**src/rtl/spi_slave_stream.sv**
```systemverilog
// SPI slave with streaming WIDTH-bit words, all four SPI modes, run-time MSB/LSB order and a one-word tx holding buffer.
// Optional: define SPI_SLAVE_STREAM_ECHO_EN to resend the last received word when the tx buffer is empty.
module spi_slave_stream #(
    parameter int WIDTH = 8,
    parameter int SYNC  = 2
) (
    input  logic             clk,
    input  logic             reset,
    input  logic             cpol,
    input  logic             cpha,
    input  logic             lsb_first,
    input  logic             select,
    input  logic             mclk,
    input  logic             mosi,
    output logic             miso,
    input  logic [WIDTH-1:0] tx_data,
    input  logic             tx_valid,
    output logic             tx_ready,
    output logic [WIDTH-1:0] rx_data,
    output logic             rx_valid,
    output logic             start,
    output logic             abort,
    output logic             underrun,
    output logic             busy
);
    localparam int CW = $clog2(WIDTH + 1);
    localparam logic [0:0] IDLE   = 1'b0;
    localparam logic [0:0] ACTIVE = 1'b1;

    logic [0:0]       state;
    logic [SYNC:0]    sel_q;
    logic [SYNC:0]    mclk_q;
    logic [SYNC-1:0]  mosi_q;
    logic [WIDTH-1:0] tx_sr;
    logic [WIDTH-1:0] rx_sr;
    logic [WIDTH-1:0] buf_word;
    logic [WIDTH-1:0] fill_word;
    logic [CW-1:0]    bitcnt;
    logic             buf_full;
    logic             first;
    logic             wordend;

    // Synchronisers plus one extra flop so edges compare the last two stages.
    // NOTE: select stages reset to 1 so a select still high after reset is not seen as a rise.
    always_ff @(posedge clk or posedge reset) begin
        if (reset) begin
            sel_q  <= '1;
            mclk_q <= '0;
            mosi_q <= '0;
        end else begin
            sel_q  <= {sel_q[SYNC-1:0], select};
            mclk_q <= {mclk_q[SYNC-1:0], mclk};
            mosi_q <= {mosi_q[SYNC-2:0], mosi};
        end
    end

    logic sel_rise, sel_fall, lead_edge, trail_edge, sample_edge, setup_edge, mosi_s, load;

    assign sel_rise    = sel_q[SYNC-1] & ~sel_q[SYNC];
    assign sel_fall    = ~sel_q[SYNC-1] & sel_q[SYNC];
    assign lead_edge   = (mclk_q[SYNC] == cpol) && (mclk_q[SYNC-1] != cpol);
    assign trail_edge  = (mclk_q[SYNC] != cpol) && (mclk_q[SYNC-1] == cpol);
    assign sample_edge = cpha ? trail_edge : lead_edge;
    assign setup_edge  = cpha ? lead_edge : trail_edge;
    assign mosi_s      = mosi_q[SYNC-1];

    // A word load happens on frame start and on the first setup edge after a completed word.
    assign load = ((state == IDLE) && sel_rise) ||
                  ((state == ACTIVE) && !sel_fall && setup_edge && !(cpha && first) && wordend);

`ifdef SPI_SLAVE_STREAM_ECHO_EN
    assign fill_word = rx_data;
`else
    assign fill_word = '0;
`endif

    assign tx_ready = ~buf_full;
    assign busy     = (state == ACTIVE);

    always_ff @(posedge clk or posedge reset) begin
        if (reset) begin
            state    <= IDLE;
            miso     <= 1'b0;
            tx_sr    <= '0;
            rx_sr    <= '0;
            rx_data  <= '0;
            buf_word <= '0;
            buf_full <= 1'b0;
            bitcnt   <= '0;
            first    <= 1'b0;
            wordend  <= 1'b0;
            rx_valid <= 1'b0;
            start    <= 1'b0;
            abort    <= 1'b0;
            underrun <= 1'b0;
        end else begin
            // NOTE: pulses default low here and are overridden below; later non-blocking writes win.
            rx_valid <= 1'b0;
            start    <= 1'b0;
            abort    <= 1'b0;
            underrun <= 1'b0;

            // A write in the same cycle as a load is kept for the next load.
            if (tx_valid && !buf_full) begin
                buf_full <= 1'b1;
                buf_word <= tx_data;
            end else if (load) begin
                buf_full <= 1'b0;
            end

            if (load) begin
                tx_sr    <= buf_full ? buf_word : fill_word;
                underrun <= ~buf_full;
            end

            if (state == ACTIVE)
                miso <= lsb_first ? tx_sr[0] : tx_sr[WIDTH-1];

            case (state)
                IDLE: begin
                    if (sel_rise) begin
                        state   <= ACTIVE;
                        start   <= 1'b1;
                        bitcnt  <= '0;
                        first   <= 1'b1;
                        wordend <= 1'b0;
                    end
                end
                default: begin
                    if (sel_fall) begin
                        state   <= IDLE;
                        abort   <= (bitcnt != '0);
                        bitcnt  <= '0;
                        first   <= 1'b0;
                        wordend <= 1'b0;
                    end else begin
                        if (bitcnt == CW'(WIDTH)) begin
                            rx_data  <= rx_sr;
                            rx_valid <= 1'b1;
                            bitcnt   <= '0;
                            wordend  <= 1'b1;
                        end
                        if (setup_edge) begin
                            if (cpha && first)
                                first <= 1'b0;
                            else if (wordend)
                                wordend <= 1'b0;
                            else
                                tx_sr <= lsb_first ? {1'b0, tx_sr[WIDTH-1:1]}
                                                   : {tx_sr[WIDTH-2:0], 1'b0};
                        end
                        if (sample_edge) begin
                            rx_sr  <= lsb_first ? {mosi_s, rx_sr[WIDTH-1:1]}
                                                : {rx_sr[WIDTH-2:0], mosi_s};
                            bitcnt <= bitcnt + CW'(1);
                        end
                    end
                end
            endcase
        end
    end
endmodule

```
**config.mk**
```make
export PLATFORM = asap7
export DESIGN_NAME = spi_slave_stream
export DESIGN_NICKNAME = d
export VERILOG_FILES = /design/src/rtl/spi_slave_stream.sv
export SDC_FILE = /design/constraint.sdc
export NUM_CORES = 1
export LEC_CHECK = 0
export CAP_MARGIN = 20
export CORE_MARGIN = 1
export CORE_UTILIZATION = 50
export CORNER = WC
export DETAILED_ROUTE_END_ITERATION = 6
export DONT_BUFFER_PORTS = 1
export PLACE_DENSITY = 0.65
export SKIP_LAST_GASP = 1
export SLEW_MARGIN = 10
export SYNTH_ARGS = -nofsm -noshare
export SYNTH_HDL_FRONTEND = slang
export SYNTH_SLANG_ARGS = --single-unit
```
**constraint.sdc**
```tcl
# times in ps, capacitances in fF
create_clock -name clk -period 480 [get_ports clk]
set_input_delay 48 -clock clk [delete_from_list [all_inputs] [get_ports clk]]
set_output_delay 48 -clock clk [all_outputs]
set_load 1 [all_outputs]
```
==> metrics.txt, run 1 <==
status=complete, no violations; M3 Wirelength=309 um; Initial DRC Count=74; Pleak=383 nW; TritonRoute pass-1 iters=2; Synth area leader=DFFASRHQNx1; Site Rows=32; Clock Pin Slew Worst Setup and Hold Paths=73 ps; flops & latches, synth=53; global-route usage over all layers=6.40%; Crit Path Category=flip-flop to flip-flop; sequential area share after synthesis=50.6%; Area growth, synth to finish=15.3%; Post-Route Skew=11.2 ps; n_diodes=0; Setup Buffers After CTS=0; Die ar.=119 um2; I/O pin count=32; CTS Sinks=53; DRC errors left=0; fin crit share=97.0%; largest net degree at the start of global routing=54; die width=10.9 um; Routed Antenna Nets=0; Syn Inst Count=257; Mapped Avg Cell Area=0.154 um2; most frequent cell after synthesis=DFFASRHQNx1; Congestion Overflow GR=0; quantity of I/O buffers inserted on ports=0; class of the worst hold path=primary input to async pin; vias in the first global route=2289; Avg WL per Cell=1.49 um; Worst-Margin Slew=249 ps; worst-path fanout max=18; post-synth top area share=50.6%; Worst path top cell family by delay=compound AO/OA/AOI/OAI gates; M2 wire length=243 um; RSZ-0062 raised after global routing=false; setup violators final=0; CP cell instances=INVx1 -> AND4x2 -> OA21x2 -> OA31x2 -> NOR3x1 -> AO221x2; Placement Cell Area=42.3 um2; Clock Tree Root=BUFx2; CP max stage cell=DFFASRHQNx1; Final Critical Period=466 ps; GPL Wtd Cong=0.511; crit end category=flip-flop; Synth cell types=33; core area=76.5 um2; DR vias=2520; layout cell share with drive strength beyond 1=33.6%; Peak Freq=2150 MHz; synth top area cells=DFFASRHQNx1 (51%), OA21x2 (8.2%), NAND2x1 (7.1%); DP HPWL=401 um; total routed wirelength=608 um; Max Cap Viol=0; crit path launch type=flip-flop; warning count from the yosys run=1; final slew viol count=0; final net count=361; CTS tree=done; post-route cell area=45.8 um2; Worst IR Drop VDD=2030 uV; final hold violation count=0; post-synthesis cell area=39.7 um2; top post-synthesis cells by count=DFFASRHQNx1 (53), INVx1 (34), NAND2x1 (32), OA21x2 (32); crit path DAT=553 ps; first-pass GRT wire length=1020 um; Crit path buffers/inverters=1; slew margin rel.=22.3%; max incr delay on CP=116 ps; CTS Buf Count=5; Max Buffers Root-to-Sink=2; ys flop type=DFFASRHQNx1; Setup TNS Final=0 ps; Die Height=10.9 um; ys async rst share=100%; M4 wire len=35 um; Initial Util=51.8%; pwr/cell area=7690 nW/um2; H-tree depth=2; Clk Latency, worst-skew pair=89 ps; Avg Vias per Cell=6.16; CP required=568 ps
state kept, by name (all words and copies together) (netlist names), 2 cells and up:
signal,cells
rx_sr,8
tx_sr,8
mosi_q,2
mclk_q,3
sel_q,3
bitcnt,4
rx_data,8
buf_word,8
cell usage in the layout, fill, tap and decap left out, types with 3 or more instances in the layout:
cell type,netlist,layout
NOR2x1,14,14
INVx1,34,33
DFFASRHQNx1,53,53
AOI21x1,3,3
AND2x2,7,7
TIEHIx1,1,53
BUFx2,8,47
AND3x1,3,3
OA211x2,7,7
NAND2x1,32,32
OAI21x1,8,8
OA21x2,32,32
INVx3,0,3
NOR3x1,7,7
AO221x2,6,6
AO21x1,14,14
OR4x1,3,3
metrics by stage:
stage | utilization (%) | worst slack, ps | instances | power (mW) | hold WS (ps)
3_3_place_gp | 55.2 | 35.9 | 363 | 0.292 | 29.2
3_5_place_dp | 55.2 | 27.0 | 363 | 0.293 | 29.2
5_1_grt | 59.8 | 2.89 | 409 | 0.366 | 0.116
4_1_cts | 59.1 | 19.3 | 402 | 0.353 | 1.02
2_1_floorplan | - | 73.1 | 309 | 0.285 | 29.1
6_report | 59.8 | 14.2 | 409 | 0.352 | 4.74
where the power goes:
group | total [mW] | switching [mW] | internal [mW]
Sequential | 0.174 | 0.0299 | 0.144
Clock | 0.0494 | 0.0325 | 0.0169
Combinational | 0.129 | 0.0582 | 0.0701
worst paths after layout:
path                                     start                      end  slack (ps)  depth (start not counted)
min in group clk                    tx_data[0]  buf_word[0]$_DFFE_PP0P_           6                          3
max in group asynchronous                reset       sel_q[2]$_DFF_PP1_         347                          2
min reg2reg                mosi_q[0]$_DFF_PP0_      mosi_q[1]$_DFF_PP0_          54                          1
max                        mclk_q[2]$_DFF_PP0_       tx_sr[3]$_DFF_PP0_          14                          6
max reg2reg                mclk_q[2]$_DFF_PP0_       tx_sr[3]$_DFF_PP0_          14                          6
min                                      reset    bitcnt[2]$_DFFE_PP0P_           5                          2
layout make-up:
type	instances	area, um2
Fill cell	438	30.8
Tap cell	64	1.87
Clock buffer	6	0.569
Multi-Input combinational cell	151	15.9
Timing Repair Buffer	42	3.06
Sequential cell	53	20.1
Tie cell	53	2.32
Inverter	38	1.82
Clock inverter	2	0.146
metal layers:
layer  GRT usage [%]  up-vias  part of all wire, %
M1                 -      961                    -
M4              2.21       19                  5.8
M7                 0        -                    0
M6                 0        0                    0
M5              1.88        0                  3.3
M3              13.2       87                   51
M2              14.0     1453                   40
cell families (layout without fill, tap and decap cells):
family / count (synthesis) / count (layout) / synth area share (%)
xor gates and xnor gates: 1 / 1 / 0.404
and+or+nand+nor: 75 / 75 / 18.5
AOI/OAI and AO/OA: 74 / 74 / 20.8
adders and majority gates: 1 / 1 / 0.331
DFF: 53 / 53 / 50.6
other: 1 / 53 / 0.110
buffers and inverters: 52 / 88 / 9.22
timing repair:
action                                 4_1_cts  5_1_grt
endpoints found under the hold margin       67        9
hold buffers                                31        7
resized for setup                            0        0
Note: power is estimated with default switching activity, not from simulation.
==> run 2, diff against run 1 <==
PLACE_DENSITY = unset   (was 0.65)
PLACE_DENSITY_LB_ADDON = 0.25   (was unset)
==> metrics.txt, run 2 (same netlist as run 1, synthesis figures left out) <==
Max Cap Viol=0 (unchanged); n_diodes=0 (unchanged); I/O pin count=32 (unchanged); core area=76.5 um2 (unchanged); CTS tree=done; placed cells=363 (unchanged); DR vias=2510 (-0.40%); Die ar.=119 um2 (unchanged); layout cell share with drive strength beyond 1=34.4% (+0.76 points); Comb power frac=36.8% (+0.3 points); DRC errors left=0 (unchanged); Avg Vias per Cell=6.08 (-1.4%); H-tree depth=2 (unchanged); setup ws final=17.1 ps (+2.91 ps); Setup Buffers After CTS=0 (unchanged); Congestion Overflow GR=0 (unchanged); Finished Layout Cells=413 (+0.98%); Area growth, synth to finish=16.0%; RSZ-0062 raised after global routing=false; DP HPWL=400 um (-0.22%); Peak Freq=2160 MHz (+0.63%); crit end category=flip-flop; Worst IR Drop VDD=1800 uV (-11%); Avg WL per Cell=1.53 um (+2.8%); switch share=34.1% (-0.14 points); worst-path fanout max=18 (unchanged); Clk Latency, worst-skew pair=88 ps (about the same); P_int=0.231 mW (-0.14%); most used routing layer in global routing=M3; Routed Antenna Nets=0 (unchanged); commonest non-fill, non-tap cells in the layout=DFFASRHQNx1 (53), TIEHIx1 (53), BUFx2 (52); GPL Wtd Cong=0.522 (+2.2%); Placement Cell Area=42.3 um2 (unchanged); pwr/cell area=7620 nW/um2 (-0.92%); CP required=566 ps (about the same); vias in the first global route=2396 (+4.7%); class of the worst hold path=primary input to async pin; Clock Tree Root=BUFx2; Initial DRC Count=84 (+14%); Pleak=386 nW (+0.83%); quantity of I/O buffers inserted on ports=0 (unchanged); CTS Buf Count=5 (unchanged); first-pass GRT wire length=1060 um (+4.3%); Post-Route Skew=10.6 ps (-0.632 ps); M2 wire length=233 um (-4.1%); Post-Place Setup Slack=27.9 ps (+0.918 ps); fillcell total=409 (-6.6%); setup violators final=0 (unchanged); sw power=0.120 mW (-0.76%); Clock Pin Slew Worst Setup and Hold Paths=70 ps (-3 ps); GR Util M2=14.0% (+0.072 points); Crit Path Category=flip-flop to flip-flop; Site Rows=32 (unchanged); slew margin rel.=20.1% (-2.2 points); final slew viol count=0 (unchanged); M3 Wirelength=331 um (+7.1%); status=complete, no violations; fin crit share=96.4% (-0.61 points); Final Critical Period=463 ps (-2.91 ps); post-route cell area=46.0 um2 (+0.57%); crit path launch type=flip-flop; die width=10.9 um (unchanged); Die Height=10.9 um (unchanged); M3 usage=14.1% (+0.92 points); final net count=365 (+1.1%); largest net degree at the start of global routing=54 (unchanged); M4 wire len=47 um (+34%); Max Buffers Root-to-Sink=2 (unchanged); crit path DAT=549 ps (-4 ps); TritonRoute pass-1 iters=2 (unchanged); final hold violation count=0 (unchanged); Initial Util=51.8% (unchanged); Worst-Margin Slew=256 ps (+7.04 ps); CTS Sinks=53 (unchanged); M4 usage=2.37% (+0.17 points); Clock Power Share=13.6% (-0.4 points); Reg power frac=49.6% (+0.2 points); total routed wirelength=631 um (+3.8%); global-route usage over all layers=6.62% (+0.21 points); Setup TNS Final=0 ps (unchanged); total power=0.351 mW (-0.35%)
[run 2: stage by stage]
step | hold slack, ps | util (%)
2_1_floorplan | 29.1 | -
3_3_place_gp | 29.2 | 55.2
3_5_place_dp | 29.2 | 55.2
4_1_cts | 2.41 | 59.2
5_1_grt | 1.86 | 60.1
6_report | 8.43 | 60.1
[run 2: metal layers]
metal / part of all wire [%] / vias to the layer above
M1: - / 969
M2: 37 / 1405
M3: 52 / 115
M4: 7.4 / 21
M5: 2.9 / 0
M6: 0 / 0
M7: 0 / -
[run 2: timing repair]
action / in CTS / in global routing
hold buffers: 32 / 10
endpoints found under the setup margin: 0 / 0
hold endpoints to repair: 66 / 9
resized for setup: 0 / 0
[run 2: final timing paths]
check                      depth (start not counted)                    end  slack (ps)                start
max in group asynchronous                          2     sel_q[0]$_DFF_PP1_         345                reset
max                                                6     tx_sr[4]$_DFF_PP0_          17  mclk_q[2]$_DFF_PP0_
min reg2reg                                        1    mosi_q[1]$_DFF_PP0_          61  mosi_q[0]$_DFF_PP0_
min                                                2  bitcnt[2]$_DFFE_PP0P_           8                reset
min in group clk                                   3   rx_sr[6]$_DFFE_PP0P_          10            lsb_first
max reg2reg                                        6     tx_sr[4]$_DFF_PP0_          17  mclk_q[2]$_DFF_PP0_
[run 2: area by class of cell]
cell class | instances | area, um2 | share of cell area [%]
inverter | 38 | 1.82 | 3.96
tap | 64 | 1.87 | 4.06
timing repair buffer | 46 | 3.35 | 7.29
tie | 53 | 2.32 | 5.04
clock inverter | 1 | 0.0729 | 0.158
sequential | 53 | 20.1 | 43.7
clock buffer | 7 | 0.612 | 1.33
multi-input combinational | 151 | 15.9 | 34.5
[run 2: critical path, stage by stage (launching register included)]
cell,delay (ps)
DFFASRHQNx1,117
INVx1,44
AND4x2,62
OA21x2,39
OA31x2,90
NOR3x1,47
AO221x2,60
[run 2: power groups by stage]
stage                     Sequential [mW]  Clock, mW  Combinational (mW)
final                               0.174     0.0478               0.129
after detailed placement            0.177          0               0.116
after floorplan                     0.173          0               0.112
after CTS                           0.174     0.0487               0.128
after global placement              0.177          0               0.115
after global routing                0.177     0.0514               0.137
==> run 3, diff against run 2 <==
HOLD_SLACK_MARGIN = 10.0   (was unset)
==> metrics.txt, run 3 (same netlist as run 1, synthesis figures left out) <==
status=complete, no violations; M2 wire length=230 um (-1.3%); Clock Pin Slew Worst Setup and Hold Paths=69 ps (about the same); slew margin rel.=22.8% (+2.6 points); GR Util M2=14.2% (+0.19 points); R2R depth=6 (unchanged); H-tree depth=2 (unchanged); switch share=34.2% (+0.054 points); Initial Util=51.8% (unchanged); I/O pin count=32 (unchanged); CP max stage cell=DFFASRHQNx1; M3 Wirelength=325 um (-1.8%); fillcell total=404 (-1.2%); CTS tree=done; largest net degree at the start of global routing=54 (unchanged); DR vias=2475 (-1.4%); CP required=568 ps (+2 ps); die width=10.9 um (unchanged); CTS Sinks=53 (unchanged); max incr delay on CP=116 ps (about the same); Placement Cell Area=42.3 um2 (unchanged); hold slack=11.3 ps (+2.92 ps); Crit path buffers/inverters=1 (unchanged); Reg power frac=49.5% (about the same); total routed wirelength=622 um (-1.4%); crit path DAT=549 ps (about the same); most used routing layer in global routing=M3; CTS Buf Count=5 (unchanged); Congestion Overflow GR=0 (unchanged); DP HPWL=400 um (unchanged); Reg2Reg Setup Slack=19 ps (+2 ps); post-route cell area=46.0 um2 (unchanged); Max Cap Viol=0 (unchanged); Clock Tree Root=BUFx2; Die ar.=119 um2 (unchanged); layout cell share with drive strength beyond 1=34.4% (unchanged); setup violators final=0 (unchanged); pwr/cell area=7630 nW/um2 (+0.17%); crit end category=flip-flop; Crit Path Category=flip-flop to flip-flop; r2r endpoint=tx_sr[3]$_DFF_PP0_; sw power=0.120 mW (+0.33%); Worst IR Drop VDD=1800 uV (about the same); Pleak=386 nW (about the same); Peak Freq=2170 MHz (+0.52%); CP cell instances=INVx1 -> AND4x2 -> OA21x2 -> OA31x2 -> NOR3x1 -> AO221x2; Comb power frac=36.9% (about the same); M4 usage=2.31% (-0.067 points); M4 wire len=47 um (unchanged); Final Critical Period=461 ps (-2.38 ps); Avg WL per Cell=1.51 um (-1.4%); DRC errors left=0 (unchanged); Worst-Margin Slew=247 ps (-8.44 ps); commonest non-fill, non-tap cells in the layout=DFFASRHQNx1 (53), TIEHIx1 (53), BUFx2 (52); crit path launch type=flip-flop; worst r2r src=mclk_q[2]$_DFF_PP0_; Die Height=10.9 um (unchanged); Avg Vias per Cell=5.99 (-1.4%); vias in the first global route=2447 (+2.1%); Post-Route Skew=10.5 ps (-0.0162 ps); Setup TNS Final=0 ps (unchanged); RSZ-0062 raised after global routing=false; M3 usage=14.7% (+0.56 points); core area=76.5 um2 (unchanged); Area growth, synth to finish=16.0% (unchanged); global-route usage over all layers=6.77% (+0.15 points); final hold violation count=0 (unchanged); Site Rows=32 (unchanged); Initial DRC Count=102 (+21%); GPL Wtd Cong=0.522 (unchanged); TritonRoute pass-1 iters=3 (+1); Setup Buffers After CTS=0 (unchanged); final net count=365 (unchanged); quantity of I/O buffers inserted on ports=0 (unchanged); P_int=0.231 mW (about the same); first-pass GRT wire length=1090 um (+2.3%); Routed Antenna Nets=0 (unchanged); class of the worst hold path=primary input to async pin; final slew viol count=0 (unchanged); worst-path fanout max=18 (unchanged); Clk Latency, worst-skew pair=87 ps (about the same); Clock Power Share=13.6% (about the same); n_diodes=0 (unchanged); Worst path top cell family by delay=compound AO/OA/AOI/OAI gates; fin crit share=95.9% (-0.50 points); Max Buffers Root-to-Sink=2 (unchanged)
[run 3: cell counts in the layout (fill, tap and decap cells not counted)]
No cell type changed its count.
[run 3: worst max path at each step]
stage	slack (ps)	start	to	cells after the start
floorplan	73	mclk_q[1]$_DFF_PP0_	tx_sr[4]$_DFF_PP0_	8
global placement	37	mclk_q[1]$_DFF_PP0_	tx_sr[3]$_DFF_PP0_	6
detailed placement	28	mclk_q[2]$_DFF_PP0_	tx_sr[3]$_DFF_PP0_	6
CTS	21	mclk_q[2]$_DFF_PP0_	tx_sr[3]$_DFF_PP0_	6
global route	7	mclk_q[2]$_DFF_PP0_	tx_sr[2]$_DFF_PP0_	6
finish	19	mclk_q[2]$_DFF_PP0_	tx_sr[3]$_DFF_PP0_	6
[run 3: stage by stage]
step	worst slack [ps]	utilization (%)	cells	total power, mW
global route	6.52	60.1	413	0.366
detailed placement	27.9	55.2	363	0.293
finish	19.5	60.1	413	0.351
floorplan	73.1	-	309	0.285
global placement	36.7	55.2	363	0.292
CTS	21.3	59.9	411	0.352
[run 3: final cells by class]
cell class / instances / area (um2) / share of cell area, %
Sequential cell: 53 / 20.1 / 43.7
Clock inverter: 1 / 0.0729 / 0.158
Timing Repair Buffer: 46 / 3.35 / 7.29
Clock buffer: 7 / 0.612 / 1.33
Tie cell: 53 / 2.32 / 5.04
Tap cell: 64 / 1.87 / 4.06
Multi-Input combinational cell: 151 / 15.9 / 34.5
Inverter: 38 / 1.82 / 3.96
[run 3: metal layers]
metal	vias up	part of all wire (%)
M1	969	-
M2	1378	37
M3	109	52
M4	19	7.6
M5	0	2.9
M6	0	0
M7	-	0
[run 3: power by group through the flow]
| stage | combinational [mW] | clock (mW) | sequential, mW |
|---|---|---|---|
| final | 0.130 | 0.0477 | 0.174 |
| after global routing | 0.138 | 0.0513 | 0.177 |
| after CTS | 0.129 | 0.0487 | 0.174 |
| after detailed placement | 0.116 | 0 | 0.177 |
| after global placement | 0.115 | 0 | 0.177 |
| after floorplan | 0.112 | 0 | 0.173 |
[run 3: what timing repair did]
item                      in CTS  in global routing
gates resized for setup        0                  0
hold buffers                  40                  2
hold endpoints to repair      69                  1
